===== src/rtl/crypto_tx_pkg.sv =====
`default_nettype none
// ============================================================================
// Package : crypto_tx_pkg
// Shared block geometry, cipher FSM state type and block type.
// Rev     : 1.0
// ============================================================================
package crypto_tx_pkg;

    localparam int BLOCK_BYTES = 16;

    typedef enum logic [1:0] {
        C_IDLE = 2'd0,
        C_BUSY = 2'd1,
        C_HOLD = 2'd2
    } cipher_state_t;

    typedef logic [15:0][7:0] block_t;

endpackage
`default_nettype wire


===== src/rtl/crypto_tx_scheduler_if.sv =====
`default_nettype none
// ============================================================================
// Interface : crypto_tx_scheduler_if
// Sample, cipher and tx handshake bundle. master = scheduler, slave = env.
// Rev       : 1.0
// ============================================================================
interface crypto_tx_scheduler_if #(
    parameter int DROP_CNT_W = 8
);
    logic                  enable_in;
    logic                  sample_valid_in;
    logic [7:0]            sample_in;
    logic                  cipher_start_out;
    logic [127:0]          cipher_block_out;
    logic                  cipher_valid_in;
    logic [127:0]          cipher_block_in;
    logic                  tx_valid_out;
    logic [7:0]            tx_byte_out;
    logic                  tx_busy_in;
    logic                  busy_out;
    logic [DROP_CNT_W-1:0] drop_count_out;
    logic                  timeout_err_out;

    modport master (
        input  enable_in, sample_valid_in, sample_in,
        input  cipher_valid_in, cipher_block_in, tx_busy_in,
        output cipher_start_out, cipher_block_out,
        output tx_valid_out, tx_byte_out,
        output busy_out, drop_count_out, timeout_err_out
    );

    modport slave (
        output enable_in, sample_valid_in, sample_in,
        output cipher_valid_in, cipher_block_in, tx_busy_in,
        input  cipher_start_out, cipher_block_out,
        input  tx_valid_out, tx_byte_out,
        input  busy_out, drop_count_out, timeout_err_out
    );
endinterface
`default_nettype wire


===== src/rtl/block_drain.sv =====
`default_nettype none
// ============================================================================
// Module : block_drain
// Holds one encoded block and emits it a byte per pacing tick, stalling on tx busy.
// Rev    : 1.0
// ============================================================================
module block_drain
    import crypto_tx_pkg::*;
(
    input  logic       clk_in,
    input  logic       rst_n_in,
    input  logic       load,
    input  block_t     load_block,
    input  logic       tick,
    input  logic       tx_busy,
    output logic       tx_valid,
    output logic [7:0] tx_byte,
    output logic       empty
);
    block_t     enc;
    logic [3:0] didx;
    logic       full;

    // load is only ever requested while empty, so it never races an emit
    always_ff @(posedge clk_in or negedge rst_n_in) begin
        if (!rst_n_in) begin
            enc      <= '0;
            didx     <= 4'd0;
            full     <= 1'b0;
            tx_valid <= 1'b0;
            tx_byte  <= 8'd0;
        end else begin
            tx_valid <= 1'b0;
            if (load) begin
                enc  <= load_block;
                didx <= 4'd0;
                full <= 1'b1;
            end else if (full && tick && !tx_busy) begin
                tx_valid <= 1'b1;
                tx_byte  <= enc[didx];
                didx     <= didx + 4'd1;
                if (didx == 4'd15) begin
                    full <= 1'b0;
                end
            end
        end
    end

    assign empty = ~full;

endmodule
`default_nettype wire


===== src/rtl/crypto_tx_scheduler.sv =====
`default_nettype none
// ============================================================================
// Module : crypto_tx_scheduler
// Audio samples -> 16-byte blocks -> cipher -> paced byte drain to tx.
// Option : CRYPTO_TX_BYPASS_EN skips the cipher (plaintext goes to the drain).
// Rev    : 1.0
// ============================================================================
module crypto_tx_scheduler #(
    parameter int BLOCK_BYTES    = crypto_tx_pkg::BLOCK_BYTES,
    parameter int CIPHER_TIMEOUT = 4096,
    parameter int DROP_CNT_W     = 8
) (
    input  logic                  clk_in,
    input  logic                  rst_n_in,
    crypto_tx_scheduler_if.master bus
);
    import crypto_tx_pkg::*;

    localparam int                 TIMER_W    = (CIPHER_TIMEOUT > 1) ? $clog2(CIPHER_TIMEOUT) : 1;
    localparam logic [3:0]         LAST_IDX   = 4'(BLOCK_BYTES - 1);
    localparam logic [TIMER_W-1:0] TIMER_LAST = TIMER_W'(CIPHER_TIMEOUT - 1);

    cipher_state_t         state;
    block_t                fill;
    block_t                w_block;
    block_t                hold;
    block_t                blk_out;
    block_t                w_load_block;
    logic [3:0]            idx;
    logic [TIMER_W-1:0]    timer;
    logic [DROP_CNT_W-1:0] drops;
    logic                  start_r;
    logic                  err;
    logic                  w_complete;
    logic                  w_load;
    logic                  drain_empty;
    logic                  tx_valid;
    logic [7:0]            tx_byte;

    always_comb begin
        w_block      = fill;
        w_block[idx] = bus.sample_in;
        w_complete   = bus.sample_valid_in && bus.enable_in && (idx == LAST_IDX);
`ifdef CRYPTO_TX_BYPASS_EN
        w_load       = (state == C_HOLD) && drain_empty;
        w_load_block = hold;
`else
        // Direct load: the cipher result goes straight into an empty drain
        w_load       = drain_empty &&
                       (((state == C_BUSY) && bus.cipher_valid_in) || (state == C_HOLD));
        w_load_block = (state == C_BUSY) ? block_t'(bus.cipher_block_in) : hold;
`endif
    end

    always_ff @(posedge clk_in or negedge rst_n_in) begin
        if (!rst_n_in) begin
            fill  <= '0;
            idx   <= 4'd0;
            drops <= '0;
        end else if (!bus.enable_in) begin
            idx <= 4'd0;
        end else if (bus.sample_valid_in) begin
            fill[idx] <= bus.sample_in;
            idx       <= w_complete ? 4'd0 : idx + 4'd1;
            if (w_complete && (state != C_IDLE) && (drops != {DROP_CNT_W{1'b1}})) begin
                drops <= drops + 1'b1;
            end
        end
    end

    always_ff @(posedge clk_in or negedge rst_n_in) begin
        if (!rst_n_in) begin
            state   <= C_IDLE;
            hold    <= '0;
            blk_out <= '0;
            timer   <= '0;
            start_r <= 1'b0;
            err     <= 1'b0;
        end else begin
            start_r <= 1'b0;
            case (state)
                C_IDLE: begin
                    if (w_complete) begin
                        blk_out <= w_block;
`ifdef CRYPTO_TX_BYPASS_EN
                        hold  <= w_block;
                        state <= C_HOLD;
`else
                        start_r <= 1'b1;
                        timer   <= '0;
                        state   <= C_BUSY;
`endif
                    end
                end
                C_BUSY: begin
                    if (bus.cipher_valid_in) begin
                        hold  <= bus.cipher_block_in;
                        state <= drain_empty ? C_IDLE : C_HOLD;
                    end else if (timer == TIMER_LAST) begin
                        err   <= 1'b1;
                        state <= C_IDLE;
                    end else begin
                        timer <= timer + 1'b1;
                    end
                end
                C_HOLD: begin
                    if (drain_empty) begin
                        state <= C_IDLE;
                    end
                end
                default: state <= C_IDLE;
            endcase
        end
    end

    block_drain u_drain (
        .clk_in     (clk_in),
        .rst_n_in   (rst_n_in),
        .load       (w_load),
        .load_block (w_load_block),
        .tick       (bus.sample_valid_in),
        .tx_busy    (bus.tx_busy_in),
        .tx_valid   (tx_valid),
        .tx_byte    (tx_byte),
        .empty      (drain_empty)
    );

    assign bus.cipher_start_out = start_r;
    assign bus.cipher_block_out = blk_out;
    assign bus.tx_valid_out     = tx_valid;
    assign bus.tx_byte_out      = tx_byte;
    assign bus.busy_out         = (state != C_IDLE) || !drain_empty;
    assign bus.drop_count_out   = drops;
    assign bus.timeout_err_out  = err;

endmodule
`default_nettype wire


===== src/flat_wrapper.sv =====
// flat-port wrapper written by rule: the top's interface ports become plain ports
module crypto_tx_scheduler_flat import crypto_tx_pkg::*;
#(
    parameter int BLOCK_BYTES    = crypto_tx_pkg::BLOCK_BYTES,
    parameter int CIPHER_TIMEOUT = 4096,
    parameter int DROP_CNT_W     = 8
)
  (clk_in, rst_n_in, bus_enable_in, bus_sample_valid_in, bus_sample_in, bus_cipher_valid_in, bus_cipher_block_in, bus_tx_busy_in, bus_cipher_start_out, bus_cipher_block_out, bus_tx_valid_out, bus_tx_byte_out, bus_busy_out, bus_drop_count_out, bus_timeout_err_out);
  crypto_tx_scheduler_if #(.DROP_CNT_W(DROP_CNT_W)) bus_i ();
  input  logic clk_in;
  input  logic rst_n_in;
  input wire logic [$bits(bus_i.enable_in)-1:0] bus_enable_in;
  input wire logic [$bits(bus_i.sample_valid_in)-1:0] bus_sample_valid_in;
  input wire logic [$bits(bus_i.sample_in)-1:0] bus_sample_in;
  input wire logic [$bits(bus_i.cipher_valid_in)-1:0] bus_cipher_valid_in;
  input wire logic [$bits(bus_i.cipher_block_in)-1:0] bus_cipher_block_in;
  input wire logic [$bits(bus_i.tx_busy_in)-1:0] bus_tx_busy_in;
  output wire logic [$bits(bus_i.cipher_start_out)-1:0] bus_cipher_start_out;
  output wire logic [$bits(bus_i.cipher_block_out)-1:0] bus_cipher_block_out;
  output wire logic [$bits(bus_i.tx_valid_out)-1:0] bus_tx_valid_out;
  output wire logic [$bits(bus_i.tx_byte_out)-1:0] bus_tx_byte_out;
  output wire logic [$bits(bus_i.busy_out)-1:0] bus_busy_out;
  output wire logic [$bits(bus_i.drop_count_out)-1:0] bus_drop_count_out;
  output wire logic [$bits(bus_i.timeout_err_out)-1:0] bus_timeout_err_out;
  assign bus_i.enable_in = bus_enable_in;
  assign bus_i.sample_valid_in = bus_sample_valid_in;
  assign bus_i.sample_in = bus_sample_in;
  assign bus_i.cipher_valid_in = bus_cipher_valid_in;
  assign bus_i.cipher_block_in = bus_cipher_block_in;
  assign bus_i.tx_busy_in = bus_tx_busy_in;
  assign bus_cipher_start_out = bus_i.cipher_start_out;
  assign bus_cipher_block_out = bus_i.cipher_block_out;
  assign bus_tx_valid_out = bus_i.tx_valid_out;
  assign bus_tx_byte_out = bus_i.tx_byte_out;
  assign bus_busy_out = bus_i.busy_out;
  assign bus_drop_count_out = bus_i.drop_count_out;
  assign bus_timeout_err_out = bus_i.timeout_err_out;
  crypto_tx_scheduler #(.BLOCK_BYTES(BLOCK_BYTES), .CIPHER_TIMEOUT(CIPHER_TIMEOUT), .DROP_CNT_W(DROP_CNT_W)) u_core (.clk_in(clk_in), .rst_n_in(rst_n_in), .bus(bus_i));
endmodule

===== config.mk =====
export PLATFORM = asap7
export DESIGN_NAME = crypto_tx_scheduler_flat
export DESIGN_NICKNAME = d
export VERILOG_FILES = /design/src/rtl/crypto_tx_pkg.sv /design/src/rtl/crypto_tx_scheduler_if.sv /design/src/rtl/block_drain.sv /design/src/rtl/crypto_tx_scheduler.sv /design/src/flat_wrapper.sv
export SDC_FILE = /design/constraint.sdc
export NUM_CORES = 1
export LEC_CHECK = 0
export ABC_AREA = 1
export BUFFER_PORTS_ARGS = -buffer_cell BUFx2_ASAP7_75t_R
export CAP_MARGIN = 20
export CORE_ASPECT_RATIO = 0.6
export CORE_MARGIN = 1.2
export CORE_UTILIZATION = 31
export CORNER = BC
export CTS_CLUSTER_SIZE = 25
export DETAILED_ROUTE_END_ITERATION = 16
export HOLD_SLACK_MARGIN = 12.0
export PLACE_DENSITY = 0.48
export SLEW_MARGIN = 20
export SYNTH_ARGS = -nofsm -noshare
export SYNTH_HDL_FRONTEND = slang
export SYNTH_HIERARCHICAL = 1
export SYNTH_MINIMUM_KEEP_SIZE = 0
export SYNTH_SLANG_ARGS = --single-unit

===== constraint.sdc =====
# times in ps, capacitances in fF
create_clock -name clk_in -period 255 [get_ports clk_in]
set_clock_uncertainty 15 [all_clocks]
set_input_delay 51 -clock clk_in [delete_from_list [all_inputs] [get_ports clk_in]]
set_output_delay 51 -clock clk_in [all_outputs]
set_load 2 [all_outputs]

Word-level counts from Yosys, hierarchy flattened
Cells that the tools add are included.
Cells by class
  add/sub/neg operators: 4
  order comparisons: 3
  equal/unequal tests: 12
  muxes and demuxes: 28
  bitwise logic cells: 3
  reductions and logical operators: 26
Operators by type and width (number)
  bitwise mux 128 bit: 1
  two-way mux 128 bit: 1
  two-way mux 12 bit: 3
  binary-select mux 8 bit (select 4 bit): 1
  demux 8 bit (select 4 bit): 1
  one-hot mux 12 bit (2 select lines): 1
  two-way mux 4 bit: 5
  two-way mux 8 bit: 2
  adder 12 x 1 -> 12 bit, second input constant: 1
  equality test 12 bit, second input constant: 1
  less-than comparator 4 x 5 -> 1 bit, second input constant: 2
  two-way mux 2 bit: 5
  AND reduction 2 bit: 5
  logical AND 1 bit: 9
  AND reduction 3 bit: 3
  adder 4 x 1 -> 4 bit, second input constant: 2
  adder 8 x 1 -> 8 bit, second input constant: 1
  equality test 4 bit, second input constant: 2
  inequality test 8 bit, second input constant: 1
  nonzero test 2 bit: 4
  two-way mux 1 bit: 7
  inequality test 2 bit, second input constant: 3
  one-hot mux 2 bit (3 select lines): 1
  >= comparator 4 x 1 -> 1 bit, second input constant: 1
  9 further kinds: 13
Storage, ports and cells
  bits in registers: 554
  bits of input ports: 142
  output and inout port bits: 148

Longest topological paths before layout
Gate-level depths: netlist (run 1).
  depth after elaboration: 6
  depth in mapped cells: 12
  depth with buffers taken out: 8

By module
Netlist (run 1), hierarchy kept.
By module, submodules not included
  crypto_tx_scheduler: instances 1, cells each 2170, area each 306.938 um^2, seq. area each 156.181 um^2
  block_drain: instances 1, cells each 720, area each 108.154 um^2, seq. area each 53.829 um^2

Worst setup path before layout (run 1)
No wires, ideal clock.
  kind: register to register
  from: reg u_core.state[0]
  to: reg u_core/u_drain/enc[24] (netlist bit)
  library setup time: 14.7 ps
  arrival time: 245.7 ps
  required time: 225.3 ps
  setup slack: -20.4 ps
  stages on the path, launching flop included: 11
  path buffers: 6
  clock period less this slack: 275.4 ps
  cell sequence: DFFASRHQNx1 > INVx1 > AND3x1 > BUFx2 > BUFx2 > BUFx2 > OA21x2 > BUFx3 > BUFx2 > BUFx2 > AO21x1
On the way
  longest elaborated chain between the ends: 4
Ends and longest elaborated chain
  start, declared: RTL line crypto_tx_scheduler.sv:23  | cipher_state_t state;
  start signal, assigned: RTL line crypto_tx_scheduler.sv:98  | state <= drain_empty ? C_IDLE : C_HOLD;
  equality test 2 x 1 -> 1 bit: RTL line crypto_tx_scheduler.sv:50  | (((state == C_BUSY) && bus.cipher_valid_in) || (state == C_HOLD));
  logical AND 1 bit: RTL line crypto_tx_scheduler.sv:50
  logical OR 1 bit (*): RTL line crypto_tx_scheduler.sv:50
  logical AND 1 bit (*): RTL line crypto_tx_scheduler.sv:49  | w_load = drain_empty &&
  named net u_core.w_load: RTL line crypto_tx_scheduler.sv:35  | logic w_load;
  end signal, assigned: RTL line block_drain.sv:35  | enc <= load_block;
  end, declared: RTL line block_drain.sv:20  | block_t enc;
Mark *: on every way through the listed nets, which the timed path passes. The rest lies on a longest branch.
A chain may end at the register's enable or synchronous reset.

Worst setup path after layout (run 1)
  from: reg u_core.idx[3]
  to: reg u_core.blk_out, in the netlist u_core/bus.cipher_block_out[50]
On the way
  longest elaborated chain between the ends: 5
Ends and longest elaborated chain
  start, declared: RTL line crypto_tx_scheduler.sv:29  | logic [3:0] idx;
  start signal, assigned: RTL line crypto_tx_scheduler.sv:64  | idx <= w_complete ? 4'd0 : idx + 4'd1;
  less-than comparator 4 x 5 -> 1 bit (implied by the code) / >= comparator 4 x 1 -> 1 bit (equally long branches): RTL line crypto_tx_scheduler.sv:42  | w_block[idx] = bus.sample_in;
  logical AND 1 bit (implied by the code): RTL line crypto_tx_scheduler.sv:42
  two-way mux 8 bit (implied by the code): RTL line crypto_tx_scheduler.sv:42
  demux 8 bit (select 4 bit): RTL line crypto_tx_scheduler.sv:42
  bitwise mux 128 bit: RTL line crypto_tx_scheduler.sv:42
  end signal, assigned: RTL line crypto_tx_scheduler.sv:84  | blk_out <= w_block;
  end, declared: RTL line crypto_tx_scheduler.sv:27  | block_t blk_out;
Parallel ways exist; a longest one is shown, timed or not.

==> metrics.md, run 1 <==
| Metric | Value |
|---|---|
| Outcome | finished clean |
| Total iterations of the first detailed-routing run | 4 |
| Reg2reg path depth | 8 |
| Final antenna-violating net count | 0 |
| Initial Util | 31.32% |
| Switch share | 27.86% |
| CTS max path bufs | 3 |
| R2r startpoint | u_core/idx[3]$_DFFE_PN0P_ |
| Crit path DAT | 288 ps |
| Largest net degree at the start of global routing | 50 |
| Max-slew headroom | 48.44% |
| Die area | 1526 um^2 |
| Number of distinct library cells after synthesis | 32 |
| Final Max Tran Viols | 0 |
| Pwr/cell area | 12780 nW/um^2 |
| CORE AREA | 1325 um^2 |
| Tot GR Track Use | 8.461% |
| Peak Freq | 4.024 GHz |
| Final wirelength | 10.94 mm |
| Final hold viol count | 0 |
| Dpl cells | 3933 |
| Hold depth | 6 |
| Top_reg_cell synth | DFFASRHQNx1 |
| Max-cap viol count | 0 |
| Leakage | 311.6 nW |
| Flop pwr share | 42.3% |
| Finished Cell Area | 527.1 um^2 |
| First-pass GRT wire length | 16.33 mm |
| Class of the tightest hold or removal check | input port to flip-flop |
| Internal cell power | 4.857 mW |
| IO Port Bufs | 289 |
| Post-Syn Area | 415.1 um^2 |
| Syn avg cell area | 0.1436 um^2 |
| Synthesized instance count | 2890 |
| DR WL/cell | 2.378 um |
| Setup CP Type | flip-flop to flip-flop |
| Vias/cell | 6.728 |
| Ys Warns | 34 |
| CTS tree | done |
| FF-to-FF setup slack | 7 ps |
| DP HPWL | 7.633 mm |
| Layout net count | 4464 |
| Clock insertion delay at the later pin of the skew report | 73 ps |
| FF+latch count, synth | 554 |
| Final setup viols | 0 |
| Initial DRC Count | 784 |
| Startpoint Class | flip-flop |
| Number of core rows | 104 |
| Overflow left after global routing | 0 |
| Worst Path Max Fanout | 16 |
| Final min period | 248.5 ps |
| Worst R2R End | u_core/bus.cipher_block_out[50]$_DFFE_PN0P_ |
| RSZ-0062 raised after global routing | false |
| H-tree levels | 1 |
| NetSw | 1.876 mW |
| Syn-to-layout area delta | 26.97% |
| Final Non-Filler Cells | 4601 |
| Combinational fraction of design power | 15.3% |
| Sequential area share after synthesis | 50.59% |
| CTS buffer count | 29 |
| GPL Wtd Cong | 0.5564 |
| Clk pin slew, worst setup/hold paths | 25 ps |
| Worst EP required | 294 ps |
| Setup_tns | 0 ps |
| Worst Max-Slew Pin Slew | 165.0 ps |
| Clock share of power | 42.4% |
| Hold path start | bus_cipher_block_in[83] |
| Post-placement cell area | 466.8 um^2 |
| Multi-input logic area | 178.0 um^2 |
| Util after Layout | 39.77% |
| Die Y-Extent | 30.74 um |
| Antenna cells | 0 |
| Sink Count | 554 |
| FF/Latch Area | 210.0 um^2 |
| Async SR Flop Fraction | 100.0% |
| Element type at the critical path end | flip-flop |
| Vias post-DR | 30.96k |
| Post-route DRC | 0 |
| Share of layout cells above drive strength 1 | 30.81% |
| Maximum VDD drop | 8.506 mV |
| Fin crit share | 97.45% |
| Clk root buf | BUFx16f |
| Hold Path End | u_core/hold[83]$_DFFE_PN0P_ |
| Die width | 49.64 um |
| I/O pin count | 290 |
| Vias in the first global route | 27.79k |
| Fill cell count | 6647 |
synthesized netlist by cell type (2+ instances only):
library cell  number  area [um^2]
OAI21x1           49        5.715
AND3x1             9       0.7873
XOR2x2             7        1.123
INVx2              8       0.4666
AO21x1           679        59.40
BUFx4f            14        1.633
TIEHIx1            2      0.08748
BUFx3             36        3.149
AOI22x1            8        1.166
NOR3x1             5       0.8019
AOI21x1          208        24.26
NAND3x1            4       0.6415
AND2x2           156        13.65
BUFx12f            3       0.7873
NAND2x2           10        1.458
AO32x1             2       0.2333
NOR2x2             4       0.5832
OR2x2              6       0.5249
OA21x2            34        3.470
AO21x2             3       0.3062
NOR2x1           646        56.51
INVx1            210        9.185
BUFx2            140        10.21
BUFx6f            10        1.458
NAND2x1           77        6.736
DFFASRHQNx1      554        210.0
through the flow:
step | power (mW) | worst slack, ps | hold WS (ps)
after global placement | 3.786 | 10.06 | 23.00
final | 6.734 | 6.507 | 22.17
after CTS | 6.788 | 1.017 | 12.00
after global routing | 6.931 | 0.1499 | 16.60
after floorplan | 3.550 | 2.258 | 19.10
after detailed placement | 3.787 | 8.867 | 23.14
final cells by class:
class                      count  area share, %
clock inverter                13         0.2628
tap                          261          1.444
timing repair buffer        1053          15.64
tie                          554          4.598
sequential                   554          39.85
inverter                     219          1.878
clock buffer                  36          2.556
multi-input combinational   1911          33.78
cell usage in the layout (no fill, tap or decap), types with 54 or more instances in the layout:
cell           n
AOI21x1      208
TIEHIx1      554
INVx1        208
BUFx2        901
DFFASRHQNx1  554
AND2x2       156
AO21x1       679
BUFx6f        54
NAND2x1       76
BUFx3         98
NOR2x1       646
power by group through the flow:
stage                     registers (mW)  logic, mW  clock network [mW]
after detailed placement            2.92      0.871                   0
after global placement              2.92      0.868                   0
after CTS                           2.85       1.03                2.90
final                               2.85       1.03                2.85
after global routing                2.85       1.09                2.99
after floorplan                     2.91      0.642                   0
worst max-delay path by stage:
stage / start / to / slack (ps) / depth (start not counted)
after detailed placement: bus_enable_in / u_core/fill[8]$_DFFE_PN0P_ / 9 / 7
after floorplan: u_core/state[0]$_DFFE_PN0P_ / u_core/u_drain/tx_byte[0]$_DFFE_PN0P_ / 2 / 12
after global routing: u_core/state[1]$_DFFE_PN0P_ / bus_busy_out / 0.1 / 3
final: u_core/idx[3]$_DFFE_PN0P_ / u_core/bus.cipher_block_out[50]$_DFFE_PN0P_ / 7 / 8
after global placement: u_core/idx[2]$_DFFE_PN0P_ / u_core/timer[10]$_DFFE_PN0P_ / 10 / 8
after CTS: u_core/state[1]$_DFFE_PN0P_ / bus_busy_out / 1 / 3
layer usage:
| layer | part of all wire, % | track usage [%] | wire (um) | vias to the layer above |
|---|---|---|---|---|
| M2 | 46 | 22.82 | 5019 | 17720 |
| M6 | 0 | 0 | 0 | 0 |
| M1 | - | - | - | 11590 |
| M4 | 7.2 | 1.853 | 788 | 278 |
| M7 | 0 | 0 | 0 | - |
| M5 | 3.5 | 1.631 | 378 | 0 |
| M3 | 43 | 15.29 | 4753 | 1367 |
critical path, stage by stage (launching register included):
cell and delay, ps:
DFFASRHQNx1 50, BUFx3 21, INVx1 10, NOR2x1 27, NAND2x2 39, NOR2x1 13
AO21x1 25, NOR2x1 9, AO21x1 12
sequential cells by signal, indices dropped and copies added, names as in the netlist:
signal                       flops
u_core/bus.cipher_block_out    128
u_core/idx                       4
u_core/timer                    12
u_core/state                     2
u_core/bus.drop_count_out        8
u_core/u_drain/full              1
u_core/u_drain/tx_valid          1
u_core/bus.timeout_err_out       1
u_core/hold                    128
u_core/bus.cipher_start_out      1
u_core/fill                    128
u_core/u_drain/tx_byte           8
u_core/u_drain/didx              4
u_core/u_drain/enc             128
cells by family after synthesis:
group / share of synthesized area [%]
DFF: 50.59
buffers and inverters: 6.540
xor gates and xnor gates: 0.2705
and+or+nand+nor: 19.76
AOI/OAI and AO/OA: 22.81
other: 0.02107
timing repair:
action,4_1_cts,5_1_grt
setup endpoints to repair,3,26
endpoints found under the hold margin,426,0
pin swaps,0,1
gates resized for setup,0,2
hold buffers,611,0
setup buffers,3,5
Power figures use the tool's default switching activity.
==> run 2: changes to the inputs <==
- PLACE_DENSITY: 0.48 -> 0.46
- clock period: 255 -> 285 ps (I/O delays scaled with it)
==> metrics.md, run 2 (synthesis gave the netlist of run 1 again) <==
| Metric | Value |
|---|---|
| Combinational fraction of design power | 14.7% (-0.6 points) |
| Fin crit share | 93.82% (-3.6 points) |
| Flop pwr share | 41.8% (-0.5 points) |
| Critical path buffer and inverter count | 2 (unchanged) |
| Final antenna-violating net count | 0 (unchanged) |
| GPL Wtd Cong | 0.5643 (+1.4%) |
| Max incr delay on CP | 59 ps (+9 ps) |
| Vias in the first global route | 26.38k (-5.1%) |
| Final min period | 267.4 ps (+18.90 ps) |
| Clk root buf | BUFx16f |
| Internal cell power | 4.419 mW (-9.0%) |
| DP HPWL | 7.613 mm (-0.27%) |
| Final wirelength | 10.75 mm (-1.7%) |
| Antenna cells | 0 (unchanged) |
| Post-route DRC | 0 (unchanged) |
| Overflow left after global routing | 0 (unchanged) |
| Worst EP required | 322 ps (+28 ps) |
| Setup CP Type | flip-flop to flip-flop |
| Finished Cell Area | 518.2 um^2 (-1.7%) |
| Initial DRC Count | 702 (-10%) |
| Clock share of power | 43.5% (+1.1 points) |
| CTS tree | done |
| Hold depth | 1 (-5) |
| Vias/cell | 6.725 (about the same) |
| Dpl cells | 3902 (-0.79%) |
| First-pass GRT wire length | 15.90 mm (-2.7%) |
| Pwr/cell area | 11760 nW/um^2 (-8.0%) |
| Syn-to-layout area delta | 24.84% |
| Layout net count | 4340 (-2.8%) |
| Highest-count cells in the layout ignoring fill and taps | BUFx2 (814), AO21x1 (679), NOR2x1 (646) |
| Max-slew headroom | 55.98% (+7.5 points) |
| IO Port Bufs | 289 (unchanged) |
| Final Max Tran Viols | 0 (unchanged) |
| Share of layout cells above drive strength 1 | 28.80% (-2.0 points) |
| Max-cap viol count | 0 (unchanged) |
| Peak Freq | 3.740 GHz (-7.1%) |
| Vias post-DR | 30.13k (-2.7%) |
| Crit path cell chain | NOR2x2, NAND2x2, NOR2x2, NAND2x2, BUFx6f, BUFx3, AND2x2, AOI21x1 |
| R2r startpoint | u_core/idx[0]$_DFFE_PN0P_ |
| Die width | 49.64 um (unchanged) |
| Worst Path Max Fanout | 24 (+8) |
| Die area | 1526 um^2 (unchanged) |
| WP depth | 8 (unchanged) |
| M2 WL | 5.160 mm (+2.8%) |
| DR WL/cell | 2.400 um (+0.93%) |
| Die Y-Extent | 30.74 um (unchanged) |
| Clock insertion delay at the later pin of the skew report | 73 ps (about the same) |
| Hold path start | u_core/bus.drop_count_out[6]$_DFFE_PN0P_ |
| Slowest cell on crit path | DFFASRHQNx1 |
| RSZ-0062 raised after global routing | false |
| Largest net degree at the start of global routing | 69 (+38%) |
| Initial Util | 31.32% (unchanged) |
| Total iterations of the first detailed-routing run | 3 (-1) |
| CTS buffer count | 29 (unchanged) |
| Setup Fix Bufs, Post-CTS | 0 (-3) |
| CORE AREA | 1325 um^2 (unchanged) |
| NetSw | 1.674 mW (-11%) |
| Outcome | finished clean |
| Sink Count | 554 (unchanged) |
| Startpoint Class | flip-flop |
| Final hold viol count | 0 (unchanged) |
| Element type at the critical path end | flip-flop |
| Most common cell after layout, fill and taps aside | BUFx2 |
| Final setup viols | 0 (unchanged) |
| Final Non-Filler Cells | 4480 (-2.6%) |
| DR WL M3 | 4.597 mm (-3.3%) |
| Worst Max-Slew Pin Slew | 140.8 ps (-24.14 ps) |
| Class of the tightest hold or removal check | flip-flop to flip-flop |
| Leakage | 301.9 nW (-3.1%) |
| Switch share | 27.47% (-0.39 points) |
| H-tree levels | 1 (unchanged) |
| I/O pin count | 290 (unchanged) |
| Maximum VDD drop | 7.454 mV (-12%) |
| Reg2reg path depth | 8 (unchanged) |
| Tot GR Track Use | 8.257% (-0.20 points) |
| Clk pin slew, worst setup/hold paths | 14 ps (-11 ps) |
| Number of core rows | 104 (unchanged) |
| WL M4 | 644 um (-18%) |
| CP delay by family, top | simple AND/OR/NAND/NOR gates |
| Crit path DAT | 304 ps (+16 ps) |
| Post-placement cell area | 463.5 um^2 (-0.71%) |
| Setup_tns | 0 ps (unchanged) |
| Fill cell count | 6677 (+0.45%) |
| CTS max path bufs | 3 (unchanged) |
| Critical path origin | u_core/idx[0]$_DFFE_PN0P_ |
==> run 2: changes by cell type in the layout (fill, tap and decap cells not counted), moves of 2 or more <==
| cell | change |
|---|---|
| BUFx6f | -16 |
| BUFx2 | -87 |
| BUFx3 | -23 |
| INVx5 | -3 |
| CKINVDCx6p67 | +2 |
| BUFx12 | +4 |
==> run 2: timing repair <==
item                                   in CTS  in global routing
gates resized for setup                     0                  0
endpoints found under the hold margin     391                  0
setup endpoints to repair                   0                  0
hold buffers                              525                  0
==> run 2: through the flow <==
stage	hold slack, ps	total power, mW	util (%)	worst slack [ps]
2_1_floorplan	20.93	3.177	-	9.197
3_5_place_dp	23.08	3.388	34.97	29.01
4_1_cts	12.07	6.153	39.08	13.43
5_1_grt	17.12	6.281	39.10	12.94
3_3_place_gp	23.02	3.388	34.97	32.46
6_report	23.29	6.093	39.10	17.61
==> run 2: final timing paths <==
path | to | slack, ps
min in group asynchronous | u_core/hold[109]$_DFFE_PN0P_ | 33
hold reg to reg | u_core/bus.drop_count_out[6]$_DFFE_PN0P_ | 23
setup / recovery | u_core/bus.cipher_block_out[126]$_DFFE_PN0P_ | 18
max in group asynchronous | u_core/hold[47]$_DFFE_PN0P_ | 119
hold / removal | u_core/bus.drop_count_out[6]$_DFFE_PN0P_ | 23
setup reg to reg | u_core/bus.cipher_block_out[126]$_DFFE_PN0P_ | 18
==> run 2: area by class of cell <==
class,instances,area [um^2],share of cell area (%)
Sequential cell,554,210.0,40.53
Multi-Input combinational cell,1911,178.0,34.35
Timing Repair Buffer,929,72.30,13.95
Tie cell,554,24.23,4.676
Clock buffer,39,14.33,2.766
Inverter,219,9.871,1.905
Tap cell,261,7.611,1.469
Clock inverter,13,1.837,0.3545
==> run 2: worst reg2reg max path: cells and delay by family, from the launching register on <==
| kind | cells | stage delay [ps] |
|---|---|---|
| compound gates | 1 | 9 |
| buf+inv | 2 | 65 |
| flops | 1 | 59 |
| simple gates | 5 | 101 |
==> run 2: metal layers <==
layer	GRT usage [%]	part of all wire [%]	vias up
M4	1.718	6.0	277
M1	-	-	11340
M6	0	0	0
M5	1.505	3.2	0
M3	14.51	43	1138
M2	22.94	48	17370
M7	0	0	-
==> run 2: power groups by stage <==
stage               sequential [mW]  combinational [mW]  clock [mW]
floorplan                      2.60               0.575           0
global placement               2.61               0.779           0
detailed placement             2.61               0.780           0
CTS                            2.55               0.900        2.70
global route                   2.55               0.947        2.78
finish                         2.55               0.897        2.65
